==> src/rtl/snn_pkg.sv <==
// Shared types and helpers for the SNN input path.
// FSM state enum, neuron width constant, signed saturation.
package snn_pkg;

  typedef enum logic {
    IDLE  = 1'b0,
    CLEAR = 1'b1
  } state_t;

  localparam int NEURON_INPUT_WIDTH = 8;

  // Clamp x into the signed range of a w-bit value.
  function automatic logic signed [31:0] sat(
    input logic signed [31:0] x,
    input int                 w
  );
    logic signed [31:0] hi;
    logic signed [31:0] lo;
    hi = (32'sd1 <<< (w - 1)) - 32'sd1;
    lo = -(32'sd1 <<< (w - 1));
    if (x > hi)      sat = hi;
    else if (x < lo) sat = lo;
    else             sat = x;
  endfunction

endpackage

==> src/rtl/snn_weight_regfile.sv <==
// Signed synaptic weight storage: one write port, one
// clear-index zeroing port, all weights read in parallel.
module snn_weight_regfile #(
  parameter int N  = 8,
  parameter int WW = 8,
  parameter int AW = $clog2(N)
) (
  input  logic                 clk,
  input  logic                 rst_n,
  input  logic                 we,
  input  logic [AW-1:0]        waddr,
  input  logic [WW-1:0]        wdata,
  input  logic                 clr_en,
  input  logic [AW-1:0]        clr_idx,
  output logic [N-1:0][WW-1:0] weights
);

  logic addr_ok;
  assign addr_ok = {1'b0, waddr} < (AW+1)'(N);

  always_ff @(posedge clk or negedge rst_n) begin
    if (!rst_n) begin
      weights <= '0;
    end else begin
      if (we && addr_ok) weights[waddr] <= wdata;
      if (clr_en)        weights[clr_idx] <= '0;
    end
  end

endmodule

==> src/rtl/snn_synapse_integrator.sv <==
// Spike vector -> weighted sum -> decaying saturated current.
// Ports: spike_in, weight write (valid/ready), clear, current_out.
module snn_synapse_integrator
  import snn_pkg::*;
#(
  parameter int NUM_INPUTS    = 8,
  parameter int WEIGHT_WIDTH  = 8,
  parameter int ACC_WIDTH     = 16,
  parameter int CURRENT_WIDTH = NEURON_INPUT_WIDTH,
  parameter int SYN_DECAY     = 2,
  localparam int AW = $clog2(NUM_INPUTS)
) (
  input  logic                     clk,
  input  logic                     rst_n,
  input  logic [NUM_INPUTS-1:0]    spike_in,
  input  logic                     wr_valid,
  output logic                     wr_ready,
  input  logic [AW-1:0]            wr_addr,
  input  logic [WEIGHT_WIDTH-1:0]  wr_data,
  input  logic                     clear_req,
  output logic                     clear_busy,
  output logic [CURRENT_WIDTH-1:0] current_out
);

  state_t  state_q, state_d;
  logic [AW-1:0] idx_q, idx_d;
  logic    clr_en;
  logic    start_clr;
  logic    we;

  logic [NUM_INPUTS-1:0][WEIGHT_WIDTH-1:0] weights;

  logic signed [ACC_WIDTH-1:0] acc;
  logic signed [ACC_WIDTH-1:0] sum_q;
  logic signed [ACC_WIDTH-1:0] syn_q;
  logic signed [ACC_WIDTH-1:0] syn_d;
  logic signed [ACC_WIDTH+1:0] nxt;

  assign clear_busy = (state_q == CLEAR);
  assign wr_ready   = (state_q == IDLE) && !clear_req;
  assign start_clr  = (state_q == IDLE) && clear_req;
  assign we         = wr_valid && wr_ready;

  snn_weight_regfile #(
    .N  (NUM_INPUTS),
    .WW (WEIGHT_WIDTH),
    .AW (AW)
  ) u_rf (
    .clk     (clk),
    .rst_n   (rst_n),
    .we      (we),
    .waddr   (wr_addr),
    .wdata   (wr_data),
    .clr_en  (clr_en),
    .clr_idx (idx_q),
    .weights (weights)
  );

  always_ff @(posedge clk or negedge rst_n) begin
    if (!rst_n) begin
      state_q <= IDLE;
      idx_q   <= '0;
    end else begin
      state_q <= state_d;
      idx_q   <= idx_d;
    end
  end

  always_comb begin
    state_d = state_q;
    idx_d   = idx_q;
    clr_en  = 1'b0;
    unique case (state_q)
      IDLE: begin
        if (clear_req) begin
          state_d = CLEAR;
          idx_d   = '0;
        end
      end
      CLEAR: begin
        clr_en = 1'b1;
        idx_d  = idx_q + 1'b1;
        if (idx_q == AW'(NUM_INPUTS - 1)) begin
          state_d = IDLE;
          idx_d   = '0;
        end
      end
    endcase
  end

  always_comb begin
    acc = '0;
    for (int i = 0; i < NUM_INPUTS; i++) begin
      if (spike_in[i])
        acc = acc + ACC_WIDTH'($signed(weights[i]));
    end
  end

  // Headroom of two bits so the decay and add never wrap
  // before the clamp.
  always_comb begin
    nxt = (ACC_WIDTH+2)'(syn_q)
        - (ACC_WIDTH+2)'(syn_q >>> SYN_DECAY)
        + (ACC_WIDTH+2)'(sum_q);
    syn_d = ACC_WIDTH'(sat(32'(nxt), ACC_WIDTH));
  end

  always_ff @(posedge clk or negedge rst_n) begin
    if (!rst_n) begin
      sum_q <= '0;
      syn_q <= '0;
    end else begin
      if (start_clr || clear_busy) sum_q <= '0;
      else                         sum_q <= acc;
      if (start_clr) syn_q <= '0;
      else           syn_q <= syn_d;
    end
  end

  assign current_out =
    CURRENT_WIDTH'(sat(32'(syn_q), CURRENT_WIDTH));

endmodule

==> config.mk <==
export PLATFORM = asap7
export DESIGN_NAME = snn_synapse_integrator
export DESIGN_NICKNAME = d
export VERILOG_FILES = /design/src/rtl/snn_pkg.sv /design/src/rtl/snn_weight_regfile.sv /design/src/rtl/snn_synapse_integrator.sv
export SDC_FILE = /design/constraint.sdc
export NUM_CORES = 1
export LEC_CHECK = 0
export ABC_AREA = 1
export BUFFER_PORTS_ARGS = -buffer_cell BUFx2_ASAP7_75t_R
export CORE_UTILIZATION = 57
export CORNER = TC
export CTS_CLUSTER_DIAMETER = 15
export DETAILED_ROUTE_END_ITERATION = 8
export PLACE_DENSITY = 0.79
export SKIP_CTS_REPAIR_TIMING = 1
export SLEW_MARGIN = 15
export SYNTH_ARGS = -nofsm -noshare
export SYNTH_HDL_FRONTEND = slang
export SYNTH_SLANG_ARGS = --single-unit
==> constraint.sdc <==
# times in ps, capacitances in fF
create_clock -name clk -period 1460 [get_ports clk]
set_input_delay 219 -clock clk [delete_from_list [all_inputs] [get_ports clk]]
set_output_delay 219 -clock clk [all_outputs]
set_load 0.5 [all_outputs]
==> flow_metrics.tcl, run 1 <==
set metrics [dict create \
    outcome "complete, no violations" \
    wl_m2_um 738 \
    worst_setup_path_end_kind "flip-flop" \
    ys.flop_type "DFFASRHQNx1" \
    peakVddDrop_v 0.003020 \
    dieArea_um2 284.7 \
    path_class "in -> reg" \
    synth_area_leader_cell "DFFASRHQNx1" \
    die_x_um 16.87 \
    clock-sinks 95 \
    clk_latency_ps 70 \
    skew_ps 6.968 \
    initial_core_util_pct 58.46 \
    grt_pass1_vias 8252 \
    yosys.area.top_type_share_pct 28.55 \
    ant_nets 0 \
    wl_um 2265 \
    num_rows 54 \
    htree_num_levels 3 \
    wl_per_cell_um 1.830 \
    ios 33 \
    clk_pin_slew_ps 29 \
    hold_viol 0 \
    ys_async_sr_fraction_pct 100.0 \
    routabilityCongestion 0.5815 \
    switching_share_pct 48.21 \
    pwr-share-clk_pct 7.5 \
    die_y_um 16.87 \
    pwr-share-comb_pct 71.6 \
    power_frac_seq_pct 20.8 \
    slew_headroom_pct 43.09 \
    cellPowerDensity_nw_per_um2 4263 \
    worstPathBufferInverterCount 9 \
    crit_family "adder cells" \
    crit_slowest_cell "FAx1" \
    synth_commonest_cells "INVx1 (180), OA21x2 (96), DFFASRHQNx1 (95), NAND2x1 (92), NOR2x1 (88)" \
    first_pass_iters 3 \
    synth_cell_types 36 \
    cts_tree "done" \
    min_period_ps 1394 \
    critPathMostFrequentCell "FAx1" \
    worstMarginPinSlew_ps 182.1 \
    grt_first_pass_wirelength_um 3798 \
    dpl.hpwl_um 1888 \
    m4_length_um 189 \
    synth_area_per_cell_um2 0.1246 \
    switchingPower_mw 0.2784 \
    crit_required_ps 1508 \
    overflow 0 \
    finalCritPeriodShare_pct 95.49 \
    ys_ff_latch 95 \
    cpPeakStageDelay_ps 82 \
    syn_inst 1012 \
    hold_ws_ps 67.90 \
    yosysSeqAreaShare_pct 28.55 \
    wl_m3_um 1318 \
    hold_path.class "reg -> reg" \
    yosysMostFrequentCell "INVx1" \
    n_antenna_cell 0 \
    track_usage_pct 10.07 \
    num-fill-cells 1214 \
    drive_gt1_share_pct 22.39 \
    grt_setup_unrepaired "no" \
    arrival_ps 1442 \
    p_int_mw 0.2990 \
    pre_cts_ws_ps -2.176 \
    fin_ws_ps 65.81 \
    p_leak_nw 98.60 \
    portBuffers 32 \
    yosys-top-cells-area "DFFASRHQNx1 (29%), FAx1 (11%), OA21x2 (7.8%)" \
    p_total_mw 0.5775 \
    setup_viol 0 \
    cts_buffers 9 \
    avgViaCountPerCell 6.902 \
    vias 8545 \
    clockBufferDepth 2 \
    drc 0 \
    cap_violations 0 \
    fin_nets 1215 \
    coreArea_um2 215.7 \
    synth_area_um2 126.1 \
    drt_iter0_drc 172 \
    path_max_fanout 4 \
    cts_root_buf "BUFx4" \
    grt_max_degree 58 \
    ys.warnings.count 1 \
    worstSetupStartpointType "primary input" \
    area_growth_pct 7.422 \
    max_freq_mhz 717.3 \
    finalMaxSlewViolations 0 \
]
==> power groups by stage <==
stage	Clock [mW]	Combinational [mW]	Sequential (mW)
CTS	0.0439	0.415	0.120
detailed placement	0	0.413	0.123
finish	0.0436	0.414	0.120
floorplan	0	0.382	0.118
global route	0.0460	0.436	0.122
global placement	0	0.408	0.122
==> sequential cells by signal, indices dropped and copies added, names as in the netlist <==
signal,count
clear_busy,1
syn_q,16
sum_q,11
u_rf.weights,64
idx_q,3
==> metal layers <==
metal	vias up	GRT usage (%)	part of all wire [%]
M1	3242	-	-
M4	26	2.070	8.3
M2	4881	21.10	33
M6	0	0	0
M3	396	24.09	58
M7	-	0	0
M5	0	1.043	0.79
==> worst reg2reg max path, delay by kind of cell, from the launching register on <==
family | cells | stage delay, ps
flops | 1 | 67
buf+inv | 7 | 139
fa+ha+maj | 14 | 643
compound gates | 8 | 229
simple gates | 9 | 177
==> cell families (layout without fill, tap and decap cells) <==
group	count (synthesis)	count (layout)	share of synthesized area (%)
xor+xnor	22	22	2.855
compound gates	338	338	28.95
flops	95	95	28.55
simple gates	266	266	19.60
other cells	1	95	0.03468
buf+inv	220	244	8.855
fa+ha+maj	70	70	11.16
==> through the flow <==
stage / cell area [um2] / cells / setup TNS [ps] / utilization, %
global placement: 133.8 / 1222 / 0 / 62.04
global route: 135.5 / 1238 / 0 / 62.80
CTS: 135.5 / 1238 / 0 / 62.80
floorplan: 130.3 / 1106 / -0.8700 / -
detailed placement: 133.8 / 1222 / -2.176 / 62.04
finish: 135.5 / 1238 / 0 / 62.80
==> final timing paths <==
path,to,depth (start not counted),from,slack (ps)
max,sum_q[9]$_DFF_PN0_,40,spike_in[0],66
min,u_rf.weights[27]$_DFF_PN0_,1,u_rf.weights[27]$_DFF_PN0_,68
max reg2reg,sum_q[9]$_DFF_PN0_,38,u_rf.weights[8]$_DFF_PN0_,187
min reg2reg,u_rf.weights[27]$_DFF_PN0_,1,u_rf.weights[27]$_DFF_PN0_,68
max in group asynchronous,u_rf.weights[29]$_DFF_PN0_,2,rst_n,1161
min in group asynchronous,syn_q[12]$_DFF_PN0_,1,rst_n,158
==> area by class of cell <==
cell class	count	area [um2]	area share [%]
flip-flops and latches	95	36.01	26.58
well taps	108	3.149	2.325
repair buffers	41	3.135	2.314
clock inverters	6	0.5395	0.3982
clock buffers	10	1.094	0.8071
tie cells	95	4.155	3.067
multi-input cells	696	78.98	58.30
inverters	187	8.413	6.210
==> placed cells by master (no fill, tap or decap), drive strengths merged <==
cell type,synthesis,layout
OAI22,3,3
OR2,9,9
OAI21,62,62
AND3,21,21
XNOR2,3,3
DFFASRHQN,95,95
NOR2,91,91
XOR2,19,19
NOR3,5,5
NAND3,9,9
AOI21,82,82
OR4,3,3
BUF,33,51
OA21,96,96
TIEHI,1,95
AND4,2,2
AOI211,1,1
FA,67,67
MAJ,3,3
AOI22,1,1
NAND2,95,95
OR3,10,10
INV,187,193
AO21,58,58
AND2,21,21
OA211,35,35
(Power assumes the default switching activity.)
==> run 2, diff against run 1 <==
--- a/config.mk
+++ b/config.mk
@@ -7,12 +7,11 @@
 export LEC_CHECK = 0
 export ABC_AREA = 1
 export BUFFER_PORTS_ARGS = -buffer_cell BUFx2_ASAP7_75t_R
-export CORE_UTILIZATION = 57
+export CORE_UTILIZATION = 50
 export CORNER = TC
 export CTS_CLUSTER_DIAMETER = 15
 export DETAILED_ROUTE_END_ITERATION = 8
-export PLACE_DENSITY = 0.79
-export SKIP_CTS_REPAIR_TIMING = 1
+export PLACE_DENSITY = 0.71
 export SLEW_MARGIN = 15
 export SYNTH_ARGS = -nofsm -noshare
 export SYNTH_HDL_FRONTEND = slang
==> run 2 against run 1 <==
Against the previous run: flip-flop and latch count unchanged; sequential power about the same; global-route usage down 1.1 points; register-to-register slack better by 11 ps; routed wire length up 0.97%; die area up 12%; count of clock-buffer cells in the layout up 3; largest cell class unchanged; combinational power about the same; critical path depth unchanged; non-clock buffer count up 1; total power up 0.53%; fmax up 0.72%.
==> flow_metrics.tcl, run 2 (synthesized netlist as in run 1, its figures left out) <==
set metrics [dict create \
    drt_iter0_drc 170 \
    cap_violations 0 \
    max_freq_mhz 722.4 \
    worstMarginPinSlew_ps 183.9 \
    n_antenna_cell 0 \
    peakVddDrop_v 0.004036 \
    fin_nets 1216 \
    num_rows 58 \
    coreArea_um2 247.8 \
    cts_resized 0 \
    worst_setup_path_end_kind "flip-flop" \
    clockBufferDepth 2 \
    cts_tree "done" \
    final_common_cell "INVx1" \
    clock-sinks 95 \
    wl_m2_um 786 \
    finalMaxSlewViolations 0 \
    dpl.hpwl_um 1892 \
    final_area_um2 136.0 \
    cts_hold_buf 0 \
    skew_ps 5.359 \
    p_leak_nw 99.07 \
    area_growth_pct 7.850 \
    wl_per_cell_um 1.834 \
    outcome "complete, no violations" \
    portBuffers 32 \
    path_class "in -> reg" \
    worstSetupStartpointType "primary input" \
    cts_root_buf "BUFx4" \
    crit_required_ps 1507 \
    setup_viol 0 \
    avgViaCountPerCell 6.861 \
    die_x_um 17.88 \
    overflow 0 \
    grt_pass1_vias 8340 \
    cellPowerDensity_nw_per_um2 4268 \
    drive_gt1_share_pct 22.46 \
    ios 33 \
    dieArea_um2 319.7 \
    utilization_pct 54.90 \
    min_period_ps 1384 \
    die_y_um 17.88 \
    grt_setup_unrepaired "no" \
    cts_setup_buffers 0 \
    arrival_ps 1431 \
    reg_top3 "u_rf.weights x64, syn_q x16, sum_q x11" \
    routabilityCongestion 0.5384 \
    drc 0 \
    cpPeakStageDelay_ps 80 \
    largest_register_ffs 64 \
    initial_core_util_pct 50.90 \
    first_pass_iters 4 \
    htree_num_levels 3 \
    reg2reg_setup_slack_ps 198 \
    regMostFlops "u_rf.weights" \
    vias 8556 \
    critPathMostFrequentCell "FAx1" \
    finalCritPeriodShare_pct 94.81 \
    slew_headroom_pct 42.53 \
    hold_viol 0 \
    final_cell_mix "INVx1 (180), OA21x2 (96), DFFASRHQNx1 (95), TIEHIx1 (95), NAND2x1 (92)" \
    wl_um 2287 \
    m4_length_um 163 \
    ant_nets 0 \
    clk_pin_slew_ps 27 \
    path_max_fanout 4 \
    place_area_um2 134.2 \
    wl_m3_um 1303 \
    hold_ws_ps 65.24 \
    p_total_mw 0.5806 \
    hold_path.class "reg -> reg" \
    track_usage_pct 9.018 \
    clk_latency_ps 67 \
    cts_buffers 9 \
    grt_max_degree 55 \
    crit_slowest_cell "FAx1" \
    grt_first_pass_wirelength_um 3840 \
]
run 2: cell count changes in the layout (fill, tap and decap cells not counted):
cell,before,now
BUFx3,10,11
BUFx2,31,32
INVx3,2,0
BUFx10,0,2
INVx6,1,0
run 2: final timing paths:
kind | cells past startpoint | end | start
hold / removal | 1 | u_rf.weights[27]$_DFF_PN0_ | u_rf.weights[27]$_DFF_PN0_
hold reg to reg | 1 | u_rf.weights[27]$_DFF_PN0_ | u_rf.weights[27]$_DFF_PN0_
setup / recovery | 40 | sum_q[9]$_DFF_PN0_ | spike_in[0]
max in group asynchronous | 2 | u_rf.weights[13]$_DFF_PN0_ | rst_n
setup reg to reg | 38 | sum_q[9]$_DFF_PN0_ | u_rf.weights[8]$_DFF_PN0_
min in group asynchronous | 1 | syn_q[12]$_DFF_PN0_ | rst_n
run 2: layout make-up:
class | count | area (um2)
Fill cell | 1362 | 111.8
Inverter | 187 | 8.413
Tie cell | 95 | 4.155
Clock buffer | 13 | 1.575
Sequential cell | 95 | 36.01
Tap cell | 116 | 3.383
Timing Repair Buffer | 42 | 3.222
Clock inverter | 3 | 0.2770
Multi-Input combinational cell | 696 | 78.98
run 2: critical path: cells and delay by family:
| kind | cells | cell delay [ps] |
|---|---|---|
| buf+inv | 9 | 176 |
| simple gates | 9 | 169 |
| fa+ha+maj | 14 | 633 |
| compound gates | 8 | 228 |
run 2: metrics by stage:
stage,instances,setup WS [ps],setup TNS [ps]
after detailed placement,1231,1.086,0
final,1247,75.81,0
after CTS,1247,72.23,0
after global placement,1231,21.59,0
after floorplan,1106,-0.8700,-0.8700
after global routing,1247,27.29,0
run 2: report_power, final:
group / internal [mW] / switching, mW
clock: 0.0209 / 0.0268
combinational: 0.187 / 0.225
sequential: 0.0964 / 0.0239
total: 0.304 / 0.276
run 2: metal layers:
| metal | GRT usage [%] | part of all wire, % |
|---|---|---|
| M5 | 1.271 | 1.4 |
| M2 | 19.08 | 34 |
| M4 | 1.960 | 7.1 |
| M6 | 0 | 0 |
| M7 | 0 | 0 |
| M3 | 21.06 | 57 |
==> run 3, diff against run 2 <==
--- a/config.mk
+++ b/config.mk
@@ -11,7 +11,7 @@
 export CORNER = TC
 export CTS_CLUSTER_DIAMETER = 15
 export DETAILED_ROUTE_END_ITERATION = 8
-export PLACE_DENSITY = 0.71
+export PLACE_DENSITY = 0.69
 export SLEW_MARGIN = 15
 export SYNTH_ARGS = -nofsm -noshare
 export SYNTH_HDL_FRONTEND = slang
==> constraint.sdc (replaced) <==
# times in ps, capacitances in fF
create_clock -name clk -period 1670 [get_ports clk]
set_input_delay 250.5 -clock clk [delete_from_list [all_inputs] [get_ports clk]]
set_output_delay 250.5 -clock clk [all_outputs]
set_load 0.5 [all_outputs]
==> run 3 against run 2 <==
Against the previous run: die area did not move; global-route usage is 0.34 points higher; critical path depth unchanged; register-to-register slack gained 85 ps; design area fell by 0.32%; final cell count decreased by 0.48%; worst setup slack gained 49 ps; clock power shrank 14%; count of clock-buffer cells in the layout stayed put.
==> flow_metrics.tcl, run 3 (synthesized netlist as in run 1, its figures left out) <==
set metrics [dict create \
    outcome "complete, no violations" \
    skew_ps 5.186 \
    overflow 0 \
    cellPowerDensity_nw_per_um2 3739 \
    max_freq_mhz 647.1 \
    num_rows 58 \
    wl_um 2381 \
    area_growth_pct 7.503 \
    path_class "in -> reg" \
    ios 33 \
    drc 0 \
    n_antenna_cell 0 \
    first_pass_iters 4 \
    grt_first_pass_wirelength_um 3956 \
    dpl.cell_count 1225 \
    worstSetupStartpointType "primary input" \
    dpl.hpwl_um 1953 \
    cap_violations 0 \
    worst_setup_path_end_kind "flip-flop" \
    vias 8613 \
    slew_headroom_pct 39.77 \
    cts_setup_buffers 0 \
    cts_resized 0 \
    final_cell_mix "INVx1 (180), OA21x2 (96), DFFASRHQNx1 (95), TIEHIx1 (95), NAND2x1 (92)" \
    initial_core_util_pct 50.90 \
    setup_viol 0 \
    htree_num_levels 3 \
    arrival_ps 1593 \
    cts_buffers 9 \
    fin_cells 1241 \
    die_y_um 17.88 \
    avgViaCountPerCell 6.940 \
    final_common_cell "INVx1" \
    wl_per_cell_um 1.919 \
    drive_gt1_share_pct 21.87 \
    fin_nets 1210 \
    dieArea_um2 319.7 \
    num-fill-cells 1360 \
    grt_max_degree 63 \
    crit_required_ps 1718 \
    peakVddDrop_v 0.003342 \
    p_leak_nw 97.88 \
    cpPeakStageDelay_ps 91 \
    ant_nets 0 \
    path_max_fanout 9 \
    clockBufferDepth 2 \
    cts_tree "done" \
    finalSetupTns_ps 0 \
    seqCellArea_um2 36.01 \
    largest_register_ffs 64 \
    multiInputGateArea_um2 78.89 \
    clock-sinks 95 \
    worstMarginPinSlew_ps 192.7 \
    hold_path.class "reg -> reg" \
    regMostFlops "u_rf.weights" \
    grt_setup_unrepaired "no" \
    hold_viol 0 \
    cts_hold_buf 0 \
    coreArea_um2 247.8 \
    clk_latency_ps 67 \
    drt_iter0_drc 136 \
    crit_slowest_cell "FAx1" \
    critPathMostFrequentCell "FAx1" \
    reg_top3 "u_rf.weights x64, syn_q x16, sum_q x11" \
    finalMaxSlewViolations 0 \
    min_period_ps 1545 \
    track_usage_pct 9.361 \
    portBuffers 32 \
    die_x_um 17.88 \
    finalCritPeriodShare_pct 92.53 \
    clk_pin_slew_ps 27 \
    cts_root_buf "BUFx4" \
    grt_pass1_vias 8221 \
    routabilityCongestion 0.5499 \
]
==> run 3: worst max-delay path: cells and delay by family <==
family / cells / cell delay (ps)
buffers and inverters: 9 / 174
adders and majority gates: 14 / 740
and+or+nand+nor: 9 / 186
AOI/OAI and AO/OA: 8 / 236
==> run 3: final cells by class <==
cell class,instances,area share [%]
Tap cell,116,2.495
Clock inverter,3,0.3549
Multi-Input combinational cell,696,58.19
Timing Repair Buffer,36,1.989
Tie cell,95,3.065
Inverter,187,6.205
Sequential cell,95,26.56
Clock buffer,13,1.140
==> run 3: worst paths after layout <==
kind / startpoint / endpoint / slack, ps / depth (start not counted)
max: spike_in[0] / sum_q[9]$_DFF_PN0_ / 125 / 40
max in group asynchronous: rst_n / u_rf.weights[23]$_DFF_PN0_ / 1341 / 2
max reg2reg: u_rf.weights[0]$_DFF_PN0_ / sum_q[9]$_DFF_PN0_ / 283 / 38
min reg2reg: u_rf.weights[27]$_DFF_PN0_ / u_rf.weights[27]$_DFF_PN0_ / 67 / 1
min in group asynchronous: rst_n / syn_q[13]$_DFF_PN0_ / 187 / 1
min: u_rf.weights[27]$_DFF_PN0_ / u_rf.weights[27]$_DFF_PN0_ / 67 / 1
==> run 3: where the power goes <==
| group | internal, mW | total (mW) | switching, mW |
|---|---|---|---|
| clock | 0.0178 | 0.0410 | 0.0232 |
| combinational | 0.163 | 0.360 | 0.197 |
| sequential | 0.0842 | 0.106 | 0.0213 |
==> run 3: per-stage QoR <==
stage	hold slack [ps]	utilization (%)	area, um2	worst slack [ps]	total power [mW]
finish	66.88	54.72	135.6	124.7	0.5069
global route	68.74	54.72	135.6	59.12	0.5322
CTS	67.00	54.72	135.6	125.4	0.5095
detailed placement	68.19	53.90	133.6	55.07	0.4687
global placement	66.89	53.90	133.6	79.81	0.4653
floorplan	64.90	-	130.2	151.2	0.4373
==> run 3: per-layer routing <==
| metal | vias to the layer above | wire (um) | global-route usage [%] |
|---|---|---|---|
| M7 | - | 0 | 0 |
| M6 | 0 | 0 | 0 |
| M5 | 0 | 21 | 1.095 |
| M4 | 22 | 169 | 1.887 |
| M3 | 350 | 1346 | 21.56 |
| M2 | 5004 | 844 | 20.54 |
| M1 | 3237 | - | - |
